--- src/rtl/toggle_cover_drain_pkg.sv ---
// Shared types and helpers for the toggle-coverage drain scheduler.
package toggle_cover_pkg;

  localparam int unsigned COVER_IDX_W = 64;
  typedef logic [COVER_IDX_W-1:0] cover_index_t;

  // Total number of toggle points in the whole design.
  localparam int unsigned COVER_TOTAL = 28338;

  // Number of set bits in a vector of up to 64 points.
  function automatic logic [6:0] popcount(input logic [63:0] v);
    logic [6:0] n;
    n = '0;
    for (int i = 0; i < 64; i++) begin
      n = n + {6'b0, v[i]};
    end
    return n;
  endfunction

endpackage

--- src/rtl/toggle_cover_drain_if.sv ---
// Coverage report channel: valid/ready handshake carrying a global point index.
interface toggle_cover_drain_if;
  import toggle_cover_pkg::*;

  logic         valid;
  logic         ready;
  cover_index_t index;

  modport master (output valid, output index, input ready);
  modport slave  (input valid, input index, output ready);

endinterface

--- src/rtl/toggle_cover_drain_rr_pick.sv ---
// Combinational rotating-priority picker: first set request at or after ptr, wrapping.
module rr_pick #(
  parameter int unsigned Width = 32,
  parameter int unsigned IdxW  = (Width > 1) ? $clog2(Width) : 1
) (
  input  logic [Width-1:0] req_i,
  input  logic [IdxW-1:0]  ptr_i,
  output logic             gnt_valid_o,
  output logic [IdxW-1:0]  gnt_idx_o
);

  // Scan Width positions starting at ptr; the first hit wins.
  always_comb begin
    int unsigned idx;
    gnt_valid_o = 1'b0;
    gnt_idx_o   = '0;
    idx         = 0;
    for (int unsigned k = 0; k < Width; k++) begin
      idx = int'(ptr_i) + k;
      if (idx >= Width) idx = idx - Width;
      if (!gnt_valid_o && req_i[idx[IdxW-1:0]]) begin
        gnt_valid_o = 1'b1;
        gnt_idx_o   = idx[IdxW-1:0];
      end
    end
  end

endmodule

--- src/rtl/toggle_cover_drain.sv ---
// Shares one coverage report channel among Width toggle points: sticky capture of
// first hits, then one report per cycle in rotating order.
module toggle_cover_drain
  import toggle_cover_pkg::*;
#(
  parameter int unsigned Width      = 32,
  parameter int unsigned CoverIndex = 0,
  parameter int unsigned CoverTotal = COVER_TOTAL
) (
  input  logic                       clk_i,
  input  logic                       rst_ni,
  input  logic                       enable_i,
  input  logic                       clear_i,
  input  logic [Width-1:0]           hit_i,
  toggle_cover_drain_if.master       out_if,
  output logic [$clog2(Width+1)-1:0] hit_count_o,
  output logic                       all_hit_o
);

  localparam int unsigned IdxW = (Width > 1) ? $clog2(Width) : 1;
  localparam int unsigned CntW = $clog2(Width + 1);

  if (Width < 1 || Width > 64) begin : g_bad_width
    $error("toggle_cover_drain: Width must be 1..64");
  end
  if (CoverIndex + Width > CoverTotal) begin : g_bad_range
    $error("toggle_cover_drain: CoverIndex+Width exceeds CoverTotal");
  end

  logic [Width-1:0] pending_q, pending_d;
  logic [Width-1:0] covered_q, covered_d;
  logic [IdxW-1:0]  ptr_q, ptr_d;
  logic             valid_q, valid_d;
  cover_index_t     index_q, index_d;
  logic [CntW-1:0]  count_q, count_d;
  logic             all_hit_q, all_hit_d;

  logic [Width-1:0] new_hit;
  logic [63:0]      new_ext;
  logic             slot_free;
  logic             grant;
  logic             gnt_valid;
  logic [IdxW-1:0]  gnt_idx;

  rr_pick #(
    .Width (Width),
    .IdxW  (IdxW)
  ) u_pick (
    .req_i       (pending_q),
    .ptr_i       (ptr_q),
    .gnt_valid_o (gnt_valid),
    .gnt_idx_o   (gnt_idx)
  );

  // Next-state: grant from registered pending, then fold in newly covered points.
  always_comb begin
    pending_d = pending_q;
    covered_d = covered_q;
    ptr_d     = ptr_q;
    valid_d   = valid_q;
    index_d   = index_q;
    count_d   = count_q;

    new_hit = (enable_i && !clear_i) ? (hit_i & ~covered_q) : '0;
    new_ext = '0;
    new_ext[Width-1:0] = new_hit;

    slot_free = !valid_q || out_if.ready;
    // Clearing forgets pending work, so nothing new is loaded that cycle.
    grant = slot_free && gnt_valid && !clear_i;

    if (grant) begin
      pending_d[gnt_idx] = 1'b0;
      valid_d            = 1'b1;
      index_d            = cover_index_t'(CoverIndex) + cover_index_t'(gnt_idx);
      if (int'(gnt_idx) == Width - 1) begin
        ptr_d = '0;
      end else begin
        ptr_d = gnt_idx + IdxW'(1);
      end
    end else if (slot_free) begin
      valid_d = 1'b0;
    end

    pending_d = pending_d | new_hit;
    covered_d = covered_d | new_hit;
    count_d   = count_q + CntW'(popcount(new_ext));

    if (clear_i) begin
      pending_d = '0;
      covered_d = '0;
      count_d   = '0;
      ptr_d     = '0;
    end

    all_hit_d = (count_d == CntW'(Width));
  end

  // State registers with asynchronous active-low reset.
  always_ff @(posedge clk_i or negedge rst_ni) begin
    if (!rst_ni) begin
      pending_q <= '0;
      covered_q <= '0;
      ptr_q     <= '0;
      valid_q   <= 1'b0;
      index_q   <= '0;
      count_q   <= '0;
      all_hit_q <= 1'b0;
    end else begin
      pending_q <= pending_d;
      covered_q <= covered_d;
      ptr_q     <= ptr_d;
      valid_q   <= valid_d;
      index_q   <= index_d;
      count_q   <= count_d;
      all_hit_q <= all_hit_d;
    end
  end

  assign out_if.valid = valid_q;
  assign out_if.index = index_q;
  assign hit_count_o  = count_q;
  assign all_hit_o    = all_hit_q;

endmodule

--- src/flat_wrapper.sv ---
// flat-port wrapper written by rule: the top's interface ports become plain ports
module toggle_cover_drain_flat import toggle_cover_pkg::*;
#(
  parameter int unsigned Width      = 32,
  parameter int unsigned CoverIndex = 0,
  parameter int unsigned CoverTotal = COVER_TOTAL
)
  (clk_i, rst_ni, enable_i, clear_i, hit_i, hit_count_o, all_hit_o, out_if_valid, out_if_index, out_if_ready);
  toggle_cover_drain_if out_if_i ();
  input  logic clk_i;
  input  logic rst_ni;
  input  logic enable_i;
  input  logic clear_i;
  input  logic [Width-1:0] hit_i;
  output logic [$clog2(Width+1)-1:0] hit_count_o;
  output logic all_hit_o;
  output wire logic [$bits(out_if_i.valid)-1:0] out_if_valid;
  output wire logic [$bits(out_if_i.index)-1:0] out_if_index;
  input wire logic [$bits(out_if_i.ready)-1:0] out_if_ready;
  assign out_if_valid = out_if_i.valid;
  assign out_if_index = out_if_i.index;
  assign out_if_i.ready = out_if_ready;
  toggle_cover_drain #(.Width(Width), .CoverIndex(CoverIndex), .CoverTotal(CoverTotal)) u_core (.clk_i(clk_i), .rst_ni(rst_ni), .enable_i(enable_i), .clear_i(clear_i), .hit_i(hit_i), .out_if(out_if_i), .hit_count_o(hit_count_o), .all_hit_o(all_hit_o));
endmodule
--- config.mk ---
export PLATFORM = ihp-sg13g2
export DESIGN_NAME = toggle_cover_drain_flat
export DESIGN_NICKNAME = d
export VERILOG_FILES = /design/src/rtl/toggle_cover_drain_pkg.sv /design/src/rtl/toggle_cover_drain_if.sv /design/src/rtl/toggle_cover_drain_rr_pick.sv /design/src/rtl/toggle_cover_drain.sv /design/src/flat_wrapper.sv
export SDC_FILE = /design/constraint.sdc
export NUM_CORES = 1
export LEC_CHECK = 0
export ABC_AREA = 0
export BUFFER_PORTS_ARGS = -buffer_cell sg13g2_buf_2
export CAP_MARGIN = 15
export CELL_PAD_IN_SITES_DETAIL_PLACEMENT = 1
export CELL_PAD_IN_SITES_GLOBAL_PLACEMENT = 1
export CORE_ASPECT_RATIO = 1.1
export CORE_MARGIN = 25
export CORE_UTILIZATION = 49
export DETAILED_ROUTE_END_ITERATION = 12
export PLACE_DENSITY_LB_ADDON = 0.08
export SYNTH_ARGS = -nofsm -noshare
export SYNTH_HDL_FRONTEND = slang
export SYNTH_HIERARCHICAL = 1
export SYNTH_SLANG_ARGS = --single-unit
--- constraint.sdc ---
create_clock -name clk_i -period 4.5 [get_ports clk_i]
set_clock_uncertainty 0.15 [all_clocks]
set_input_delay 0.9 -clock clk_i [delete_from_list [all_inputs] [get_ports clk_i]]
set_output_delay 0.9 -clock clk_i [all_outputs]
set_load 0.005 [all_outputs]
==> reports/summary.txt, run 1 <==
Core ar. = 44500 um^2
Wirelength per Cell = 36.2 um
CP delay by family, top = buffers and inverters
Power Dens Cells = 264 nW/um^2
drt total wl = 65200 um
register area share after synthesis = 18.0%
worst slack, placed = 0.143 ns
# placed instances = 1768
Sink Count = 82
CTS tree = done
minimum clock period = 4.11 ns
CTS hold repair buffers = 0
clock root buffer = buf_8
Worst Setup Start Kind = flop
H-tree depth = 4
arrival time worst endpoint = 4.12 ns
Critical Path RT = 4.51 ns
first-pass GRT wire length = 97700 um
Num CTS Buffers = 17
commonest register cell after synthesis = dfrbpq_1
via/cell ratio = 7.46
Worst Hold Class = reg -> reg
synthesized flop and latch total = 82
drt drc = 0
Die Height = 274 um
share of cells above drive strength 1 = 6.73%
RSZ-0062 raised after global routing = false
initial antenna violation count = 0
Peak VDD IR = 0.00361 V
Worst-path clk slew = 0.03 ns
Diodes inserted = 0
violated checks = max-fanout violations
CP Buf/Inv Count = 6
status = finished, violations left
pins over their fanout limit = 1
Cell Area, Synth = 22300 um^2
Post-CTS Setup Bufs = 0
Mapped Cells = 1688
Yosys cell types = 45
final setup vio count = 0
total negative slack = 0 ns
first-pass iteration count of the detailed router = 5
Detailed Place HPWL = 54600 um
CP max FO = 8
initial core utilization = 50.2%
cts repair resizes = 0
Post-DRT Antenna Nets = 0
Die X = 254 um
# rows = 58
gr usage total = 12.1%
vias in the first global route = 13109
hold_ws = 0.132 ns
IO Pins = 109
Die Area = 69400 um^2
achievable frequency = 0.244 GHz
CP Cell Sequence = buf_4, buf_1, mux4_1, buf_1, nor2_1, nor2_1, a221oi_1, o21ai_1, or2_1, or3_1, buf_1, nor3_2, inv_1, and4_1, o21ai_1, nor2_1, nand2_1, buf_1, o21ai_1, a21oi_1
most common cell after layout, fill and taps aside = buf_1
post-route insts no fill = 1799
reg-to-reg slack, setup = 0.39 ns
Crit Path Class = reg -> reg
gpl congestion = 0.580
CP max stage delay = 0.32 ns
max_cap viols = 0
Buffers on Ports = 49
# nets final = 1824
Final Max Slew Viols = 0
Slew @ Worst Pin = 0.506 ns
Pleak = 1250 nW
via count = 13418
num tapcells = 0
clock buffer depth = 2
Avg Inst Size Synth = 13.2 um^2
total gr overflow = 0
commonest non-fill, non-tap cells in the layout = buf_1, a21oi_1, nand2_1
Final Cycle Share = 91.2%
Area growth syn-to-layout = 4.35%
setup ws final = 0.394 ns
Fin. Hold Viols = 0
worst slew slack as a fraction of its limit = 79.8%
largest net degree at the start of global routing = 17
Critical-path top delay cell = a221oi_1
drt first-iter violations = 1355
cell repeated most along the worst path = buf_1
crit path capture type = flop
Skew-Pair Late Insertion Delay = 0.30 ns
synth warn = 5
## tightest hold or removal path, stage by stage, from the launching register on
cell,delay [ns]
dfrbpq_1,0.17
a21oi_1,0.04
nor2_1,0.03
## through the flow
stage,area [um^2],util [%],total power [mW]
4_1_cts,23300,52.3,6.10
3_3_place_gp,22500,50.5,5.21
2_1_floorplan,22800,-,4.31
5_1_grt,23300,52.3,6.54
6_report,23300,52.3,6.15
3_5_place_dp,22500,50.5,5.27
## cell usage after synthesis, drive strengths merged (8+ instances only)
library cell / n / area share [%]
nor3: 83 / 3.5
and3: 10 / 0.57
nor2b: 67 / 2.9
o21ai: 126 / 5.1
buf: 211 / 9.4
xor2: 12 / 0.78
or3: 21 / 1.2
nand2: 137 / 4.5
xnor2: 73 / 4.7
nor4: 30 / 1.7
and2: 40 / 1.6
dfrbpq: 82 / 18
a22oi: 43 / 2.1
inv: 34 / 0.85
nand3b: 24 / 1.4
a21o: 29 / 1.6
or2: 23 / 0.94
mux2: 132 / 11
nor2: 133 / 4.4
nand4: 24 / 1.2
a21oi: 146 / 6.1
nand3: 45 / 1.8
a221oi: 32 / 2.1
nand2b: 58 / 2.4
and4: 8 / 0.53
mux4: 54 / 9.2
or4: 10 / 0.66
## layout make-up
| class | count | area, um^2 |
|---|---|---|
| clock inverter | 14 | 76.2 |
| timing repair buffer | 233 | 1820 |
| multi-input combinational | 1360 | 16000 |
| fill | 3253 | 21200 |
| sequential | 82 | 4020 |
| tie | 59 | 428 |
| inverter | 34 | 191 |
| clock buffer | 17 | 749 |
## layer usage
layer | vias to the layer above | share of wire (%) | GRT usage (%) | wire length (um)
Metal3 | 729 | 37 | 15.8 | 24400
Metal2 | 6431 | 53 | 33.4 | 34500
Metal4 | 7 | 9.6 | 1.01 | 6270
Metal1 | 6251 | - | - | -
Metal5 | - | 0.063 | 0 | 41
## kinds of logic after synthesis
| kind of cell | Yosys count | share of synthesized area, % |
|---|---|---|
| buf+inv | 245 | 10.2 |
| other cells | 1 | 0.0325 |
| flops | 82 | 18.0 |
| compound gates | 376 | 17.0 |
| mux | 186 | 20.0 |
| simple gates | 713 | 29.2 |
| xor+xnor | 85 | 5.53 |
## registers in the layout (all words and copies together), names as in the netlist
register	cells
u_core/out_if.valid	1
u_core/pending_q	32
u_core/hit_count_o	6
u_core/all_hit_o	1
u_core/out_if.index	5
u_core/ptr_q	5
u_core/covered_q	32
## power breakdown
part           switching [mW]  internal (mW)
logic                    2.47           1.69
clock network           0.266          0.541
registers              0.0693           1.12
total                    2.80           3.35
## path summary, 6_finish.rpt
kind,depth (start not counted),end,startpoint
hold / removal,2,u_core/covered_q[5],u_core/covered_q[5]
setup reg to reg,20,u_core/pending_q[18],u_core/ptr_q[1]
setup / recovery,20,u_core/pending_q[18],u_core/ptr_q[1]
hold reg to reg,2,u_core/covered_q[5],u_core/covered_q[5]
max in group asynchronous,4,u_core/pending_q[17],rst_ni
min in group asynchronous,1,u_core/covered_q[0],rst_ni
Power figures use the tool's default switching activity.
==> inputs of run 2 (changes only) <==
Settings changed: CORE_UTILIZATION 49 to 53.
Clock period 4.5 ns to 4.95 ns, I/O delays scaled along.
==> reports/summary.txt, run 2 (same netlist as run 1, synthesis figures left out) <==
via count = 13382 (-0.27%)
Worst-path clk slew = 0.03 ns (about the same)
first-pass GRT wire length = 97000 um (-0.77%)
CP startpoint = u_core/ptr_q[1]
Detailed Place HPWL = 54100 um (-0.80%)
Post-DRT Antenna Nets = 0 (unchanged)
Int Pwr = 3.03 mW (-9.6%)
worst slew slack as a fraction of its limit = 74.5% (-5.3 points)
drt first-iter violations = 1226 (-9.5%)
Final Max Slew Viols = 0 (unchanged)
CTS tree = done
Buffers on Ports = 49 (unchanged)
Sink Count = 82 (unchanged)
clock buffer depth = 2 (unchanged)
total negative slack = 0 ns (unchanged)
vias in the first global route = 13026 (-0.63%)
Critical R2R Launch = u_core/ptr_q[1]
status = finished, violations left
total gr overflow = 0 (unchanged)
Peak VDD IR = 0.0111 V (+210%)
drt drc = 0 (unchanged)
Clk pwr share = 13.1% (about the same)
# nets final = 1813 (-0.60%)
# rows = 56 (-3.4%)
Die Area = 65200 um^2 (-6.1%)
final setup vio count = 0 (unchanged)
share of cells above drive strength 1 = 6.60% (-0.13 points)
violated checks = max-fanout violations
Hold Path End = u_core/covered_q[26]
switching share of power = 45.7% (+0.19 points)
achievable frequency = 0.229 GHz (-5.9%)
pins over their fanout limit = 1 (unchanged)
Layout fillers = 2942 (-9.6%)
commonest non-fill, non-tap cells in the layout = buf_1, a21oi_1, nand2_1
HP Start = u_core/covered_q[26]
most common cell after layout, fill and taps aside = buf_1
sequential share of power = 19.3% (about the same)
H-tree depth = 4 (unchanged)
Critical Path RT = 4.97 ns (+0.46 ns)
reg-to-reg slack, setup = 0.59 ns (+0.19 ns)
Post-CTS Setup Bufs = 0 (unchanged)
max_cap viols = 0 (unchanged)
Die X = 246 um (-3.1%)
NetSw = 2.55 mW (-8.9%)
placed cell areas = 22400 um^2 (-0.36%)
Worst Setup Start Kind = flop
Area growth syn-to-layout = 3.98%
gpl congestion = 0.560 (-3.4%)
Pleak = 1060 nW (-15%)
hold_ws = 0.132 ns (+0.000318 ns)
IO Pins = 109 (unchanged)
num tapcells = 0 (unchanged)
Crit Path Class = reg -> reg
post-layout util = 56.3% (+3.9 points)
reg2reg end = u_core/pending_q[14]
worst r2r path cells = 19 (-5.0%)
arrival time worst endpoint = 4.38 ns (+0.26 ns)
Wirelength per Cell = 36.4 um (+0.59%)
Logic pwr share = 67.7% (about the same)
Skew-Pair Late Insertion Delay = 0.30 ns (about the same)
Num CTS Buffers = 17 (unchanged)
gr usage total = 12.8% (+0.74 points)
Core ar. = 41300 um^2 (-7.3%)
Worst Hold Class = reg -> reg
clock root buffer = buf_8
Fin. Hold Viols = 0 (unchanged)
via/cell ratio = 7.48 (+0.35%)
Final Cycle Share = 88.2% (-3.1 points)
setup ws final = 0.585 ns (+0.191 ns)
initial antenna violation count = 0 (unchanged)
Slew @ Worst Pin = 0.638 ns (+0.132 ns)
worst hold path depth = 2 (unchanged)
cts repair resizes = 0 (unchanged)
CTS hold repair buffers = 0 (unchanged)
initial core utilization = 54.1% (+4.0 points)
drt total wl = 65200 um (about the same)
first-pass iteration count of the detailed router = 7 (+2)
design area = 23200 um^2 (-0.35%)
RSZ-0062 raised after global routing = false
minimum clock period = 4.36 ns (+0.259 ns)
largest net degree at the start of global routing = 17 (unchanged)
Die Height = 265 um (-3.1%)
crit path capture type = flop
Diodes inserted = 0 (unchanged)
Power Dens Cells = 240 nW/um^2 (-8.9%)
worst slack, placed = 0.498 ns (+0.354 ns)
CP max FO = 8 (unchanged)
run 2: cell types whose count changed in the layout (fill, tap and decap cells not counted):
| cell | delta |
|---|---|
| buf_1 | -8 |
| buf_8 | +1 |
| buf_4 | -2 |
| buf_2 | -2 |
run 2: power groups by stage:
stage,Clock (mW),Sequential (mW),Combinational [mW]
floorplan,0,1.05,2.87
global placement,0,1.08,3.60
detailed placement,0,1.08,3.67
CTS,0.739,1.07,3.70
global route,0.765,1.08,4.05
finish,0.730,1.08,3.78
run 2: worst max-delay path by stage:
stage                           end  slack (ns)  depth (start not counted)
2_1_floorplan      u_core/all_hit_o        1.30                         17
3_3_place_gp       u_core/all_hit_o        0.70                         16
3_5_place_dp       u_core/all_hit_o        0.50                         17
4_1_cts        u_core/pending_q[29]        0.68                         19
5_1_grt        u_core/pending_q[14]        0.27                         19
6_report       u_core/pending_q[14]        0.59                         19
run 2: cell type report:
class                      count  area, um^2  share of cell area (%)
multi-input combinational   1360       16000                    69.0
inverter                      34         191                   0.821
clock inverter                14        76.2                   0.328
clock buffer                  17         749                    3.23
sequential                    82        4020                    17.3
timing repair buffer         222        1740                    7.48
tie                           59         428                    1.84
run 2: routing by layer:
| metal | GRT usage [%] | vias to the layer above | routed length [um] |
|---|---|---|---|
| Metal3 | 16.6 | 684 | 24700 |
| Metal1 | - | 6245 | - |
| Metal2 | 35.1 | 6446 | 33700 |
| Metal4 | 1.95 | 7 | 6680 |
| Metal5 | 0 | - | 45 |
run 2: metrics by stage:
stage / cells / total power, mW
after floorplan: 1746 / 3.92
after global placement: 1757 / 4.68
after detailed placement: 1757 / 4.75
after CTS: 1788 / 5.51
after global routing: 1788 / 5.90
final: 1788 / 5.58
run 2: critical path, cell delays in order, from the launching register on:
cell and delay, ns:
dfrbpq_1 0.26, buf_1 0.21, buf_1 0.28, mux2_1 0.26, mux4_1 0.31, mux2_1 0.18, mux2_1 0.15, a221oi_1 0.19
nand4_1 0.23, or3_1 0.30, buf_2 0.16, nor4_2 0.26, nand2_1 0.13, and4_1 0.11, o21ai_1 0.34, nor2_1 0.16
nand2_1 0.09, buf_1 0.22, o21ai_1 0.14, a21oi_1 0.10
==> inputs of run 3 (changes only) <==
Settings changed: ABC_AREA 0 to 1, CORE_UTILIZATION 53 to 49.
==> reports/summary.txt, run 3 <==
status = finished, violations left
violated checks = max-fanout violations
first-pass GRT wire length = 66100 um (-32%)
Die Area = 51900 um^2 (-20%)
Buffers on Ports = 49 (unchanged)
Metal2 Routed Length = 24400 um (-28%)
register area share after synthesis = 25.9% (+7.9 points)
Detailed Place HPWL = 37600 um (-31%)
Synth area leader = dfrbpq_1
Power Dens Cells = 264 nW/um^2 (+9.6%)
Metal4 wire len = 3020 um (-55%)
pins over their fanout limit = 1 (unchanged)
switching share of power = 47.8% (+2.1 points)
largest net degree at the start of global routing = 17 (unchanged)
Synth top area share = 25.9% (+7.9 points)
Pleak = 738 nW (-30%)
clock buffer depth = 2 (unchanged)
worst hold path depth = 2 (unchanged)
achievable frequency = 0.211 GHz (-7.8%)
Worst-path clk slew = 0.03 ns (about the same)
Fin. Hold Viols = 0 (unchanged)
worst slew slack as a fraction of its limit = 85.5% (+11 points)
CP startpoint = u_core/ptr_q[1]
total area of sequential cells = 4020 um^2 (about the same)
H-tree depth = 4 (unchanged)
Area growth syn-to-layout = 10.2%
num tapcells = 0 (unchanged)
Commonest cells post-synth = nand2_1, nand3_1, inv_1
via/cell ratio = 6.36 (-15%)
# nets final = 1589 (-12%)
first-pass iteration count of the detailed router = 5 (-2)
worst slack, placed = 0.140 ns (-0.358 ns)
multi-input combinational cell area = 9480 um^2 (-41%)
Final Max Slew Viols = 0 (unchanged)
gr usage total = 11.2% (-1.6 points)
NetSw = 2.15 mW (-16%)
vias in the first global route = 9546 (-27%)
Layout fillers = 2474 (-16%)
Die X = 220 um (-11%)
Worst Setup Start Kind = flop
most common cell after layout, fill and taps aside = nand2_1
setup ws final = 0.216 ns (-0.369 ns)
Metal3 Wirelength = 17200 um (-31%)
drt first-iter violations = 648 (-47%)
synth warn = 5 (unchanged)
Peak VDD IR = 0.0116 V (+4.4%)
Hold Path End = u_core/covered_q[26]
HP Start = u_core/covered_q[26]
worst r2r path cells = 28 (+9)
sequential share of power = 23.1% (+3.8 points)
CP max FO = 8 (unchanged)
gpl congestion = 0.587 (+4.8%)
clock root buffer = buf_8
drt drc = 0 (unchanged)
Worst Hold Class = reg -> reg
top-count cell post-synth = nand2_1
Critical R2R Launch = u_core/ptr_q[1]
Mapped Cells = 1428 (-15%)
# placed instances = 1510 (-14%)
commonest non-fill, non-tap cells in the layout = nand2_1, nand3_1, inv_1
arrival time worst endpoint = 4.75 ns (+0.37 ns)
Slew @ Worst Pin = 0.363 ns (-0.275 ns)
post-layout util = 55.7% (-0.57 points)
share of cells above drive strength 1 = 9.59% (+3.0 points)
IO Pins = 109 (unchanged)
Critical-path top delay cell = nand3_1
Post-DRT Antenna Nets = 0 (unchanged)
Critical Path RT = 4.97 ns (about the same)
Wirelength per Cell = 28.5 um (-22%)
Skew-Pair Late Insertion Delay = 0.30 ns (about the same)
final setup vio count = 0 (unchanged)
reg-to-reg slack, setup = 0.22 ns (-0.37 ns)
Sink Count = 82 (unchanged)
max_cap viols = 0 (unchanged)
minimum clock period = 4.73 ns (+0.369 ns)
initial core utilization = 50.5% (-3.6 points)
Num CTS Buffers = 17 (unchanged)
reg2reg end = u_core/pending_q[29]
Int Pwr = 2.35 mW (-22%)
top cells by area, synth = dfrbpq_1, nand2_1, nand3_1
Final Cycle Share = 95.6% (+7.5 points)
commonest register cell after synthesis = dfrbpq_1
Logic pwr share = 60.9% (-6.8 points)
Diodes inserted = 0 (unchanged)
total gr overflow = 0 (unchanged)
drt total wl = 44600 um (-31%)
via count = 9952 (-26%)
post-route insts no fill = 1564 (-13%)
Die Height = 236 um (-11%)
# rows = 48 (-14%)
initial antenna violation count = 0 (unchanged)
Core ar. = 30700 um^2 (-26%)
Crit Path Class = reg -> reg
crit path capture type = flop
Yosys cell types = 35 (-22%)
Clk pwr share = 15.9% (+2.8 points)
CTS hold repair buffers = 0 (unchanged)
Cell Area, Synth = 15500 um^2 (-31%)
Avg Inst Size Synth = 10.8 um^2 (-18%)
CP max stage delay = 0.32 ns (-0.02 ns)
synthesized flop and latch total = 82 (unchanged)
CTS tree = done
cell repeated most along the worst path = nand3_1
## run 3: timing repair
item,in CTS,in global routing
setup buffers,0,23
setup endpoints to repair,0,36
resized for setup,0,32
## run 3: worst max-delay path by stage
stage	slack (ns)	end
after floorplan	1.18	u_core/all_hit_o
after global placement	0.32	u_core/pending_q[12]
after detailed placement	0.14	u_core/pending_q[14]
after CTS	0.09	u_core/pending_q[13]
after global routing	-0.13	u_core/pending_q[16]
final	0.22	u_core/pending_q[29]
## run 3: worst max-delay path, delay by kind of cell, from the launching register on
family	cells	cell delay [ns]
buffers and inverters	3	0.42
AND/OR/NAND/NOR	23	3.52
flip-flops	1	0.23
AO/OA/AOI/OAI	2	0.27
## run 3: layout make-up
type                       instances  share of cell area [%]
clock inverter                    14                   0.446
tie                               59                    2.51
sequential                        82                    23.5
clock buffer                      17                    4.39
timing repair buffer             150                    7.42
inverter                         190                    6.21
multi-input combinational       1052                    55.5
## run 3: per-layer routing
metal   global-route usage, %  share of wire [%]  vias up
Metal1                      -                  -     4819
Metal2                   30.7                 55     4735
Metal3                   15.2                 38      396
Metal4                  0.599                6.8        2
Metal5                      0              0.054        -
## run 3: power by group through the flow
stage	Combinational (mW)	Sequential, mW	Clock (mW)
2_1_floorplan	1.85	1.04	0
3_5_place_dp	2.59	1.05	0
4_1_cts	2.61	1.04	0.727
3_3_place_gp	2.53	1.05	0
6_report	2.74	1.04	0.717
5_1_grt	3.01	1.05	0.752
## run 3: cells by family (layout without fill, tap and decap cells)
group | count (synthesis) | in the layout | synth area share, %
and+or+nand+nor | 779 | 779 | 42.0
buffers and inverters | 293 | 371 | 13.2
AOI/OAI and AO/OA | 208 | 208 | 12.6
DFF | 82 | 82 | 25.9
xor gates and xnor gates | 58 | 58 | 5.43
muxes | 7 | 7 | 0.820
other | 1 | 59 | 0.0468
## run 3: metrics by stage
stage	instance area, um^2	setup TNS, ns	power (mW)	hold slack [ns]
2_1_floorplan	15900	0	2.88	0.120
3_3_place_gp	16000	0	3.58	0.129
3_5_place_dp	16000	0	3.64	0.133
4_1_cts	16800	0	4.38	0.143
5_1_grt	17100	-2.74	4.81	0.153
6_report	17100	0	4.50	0.141
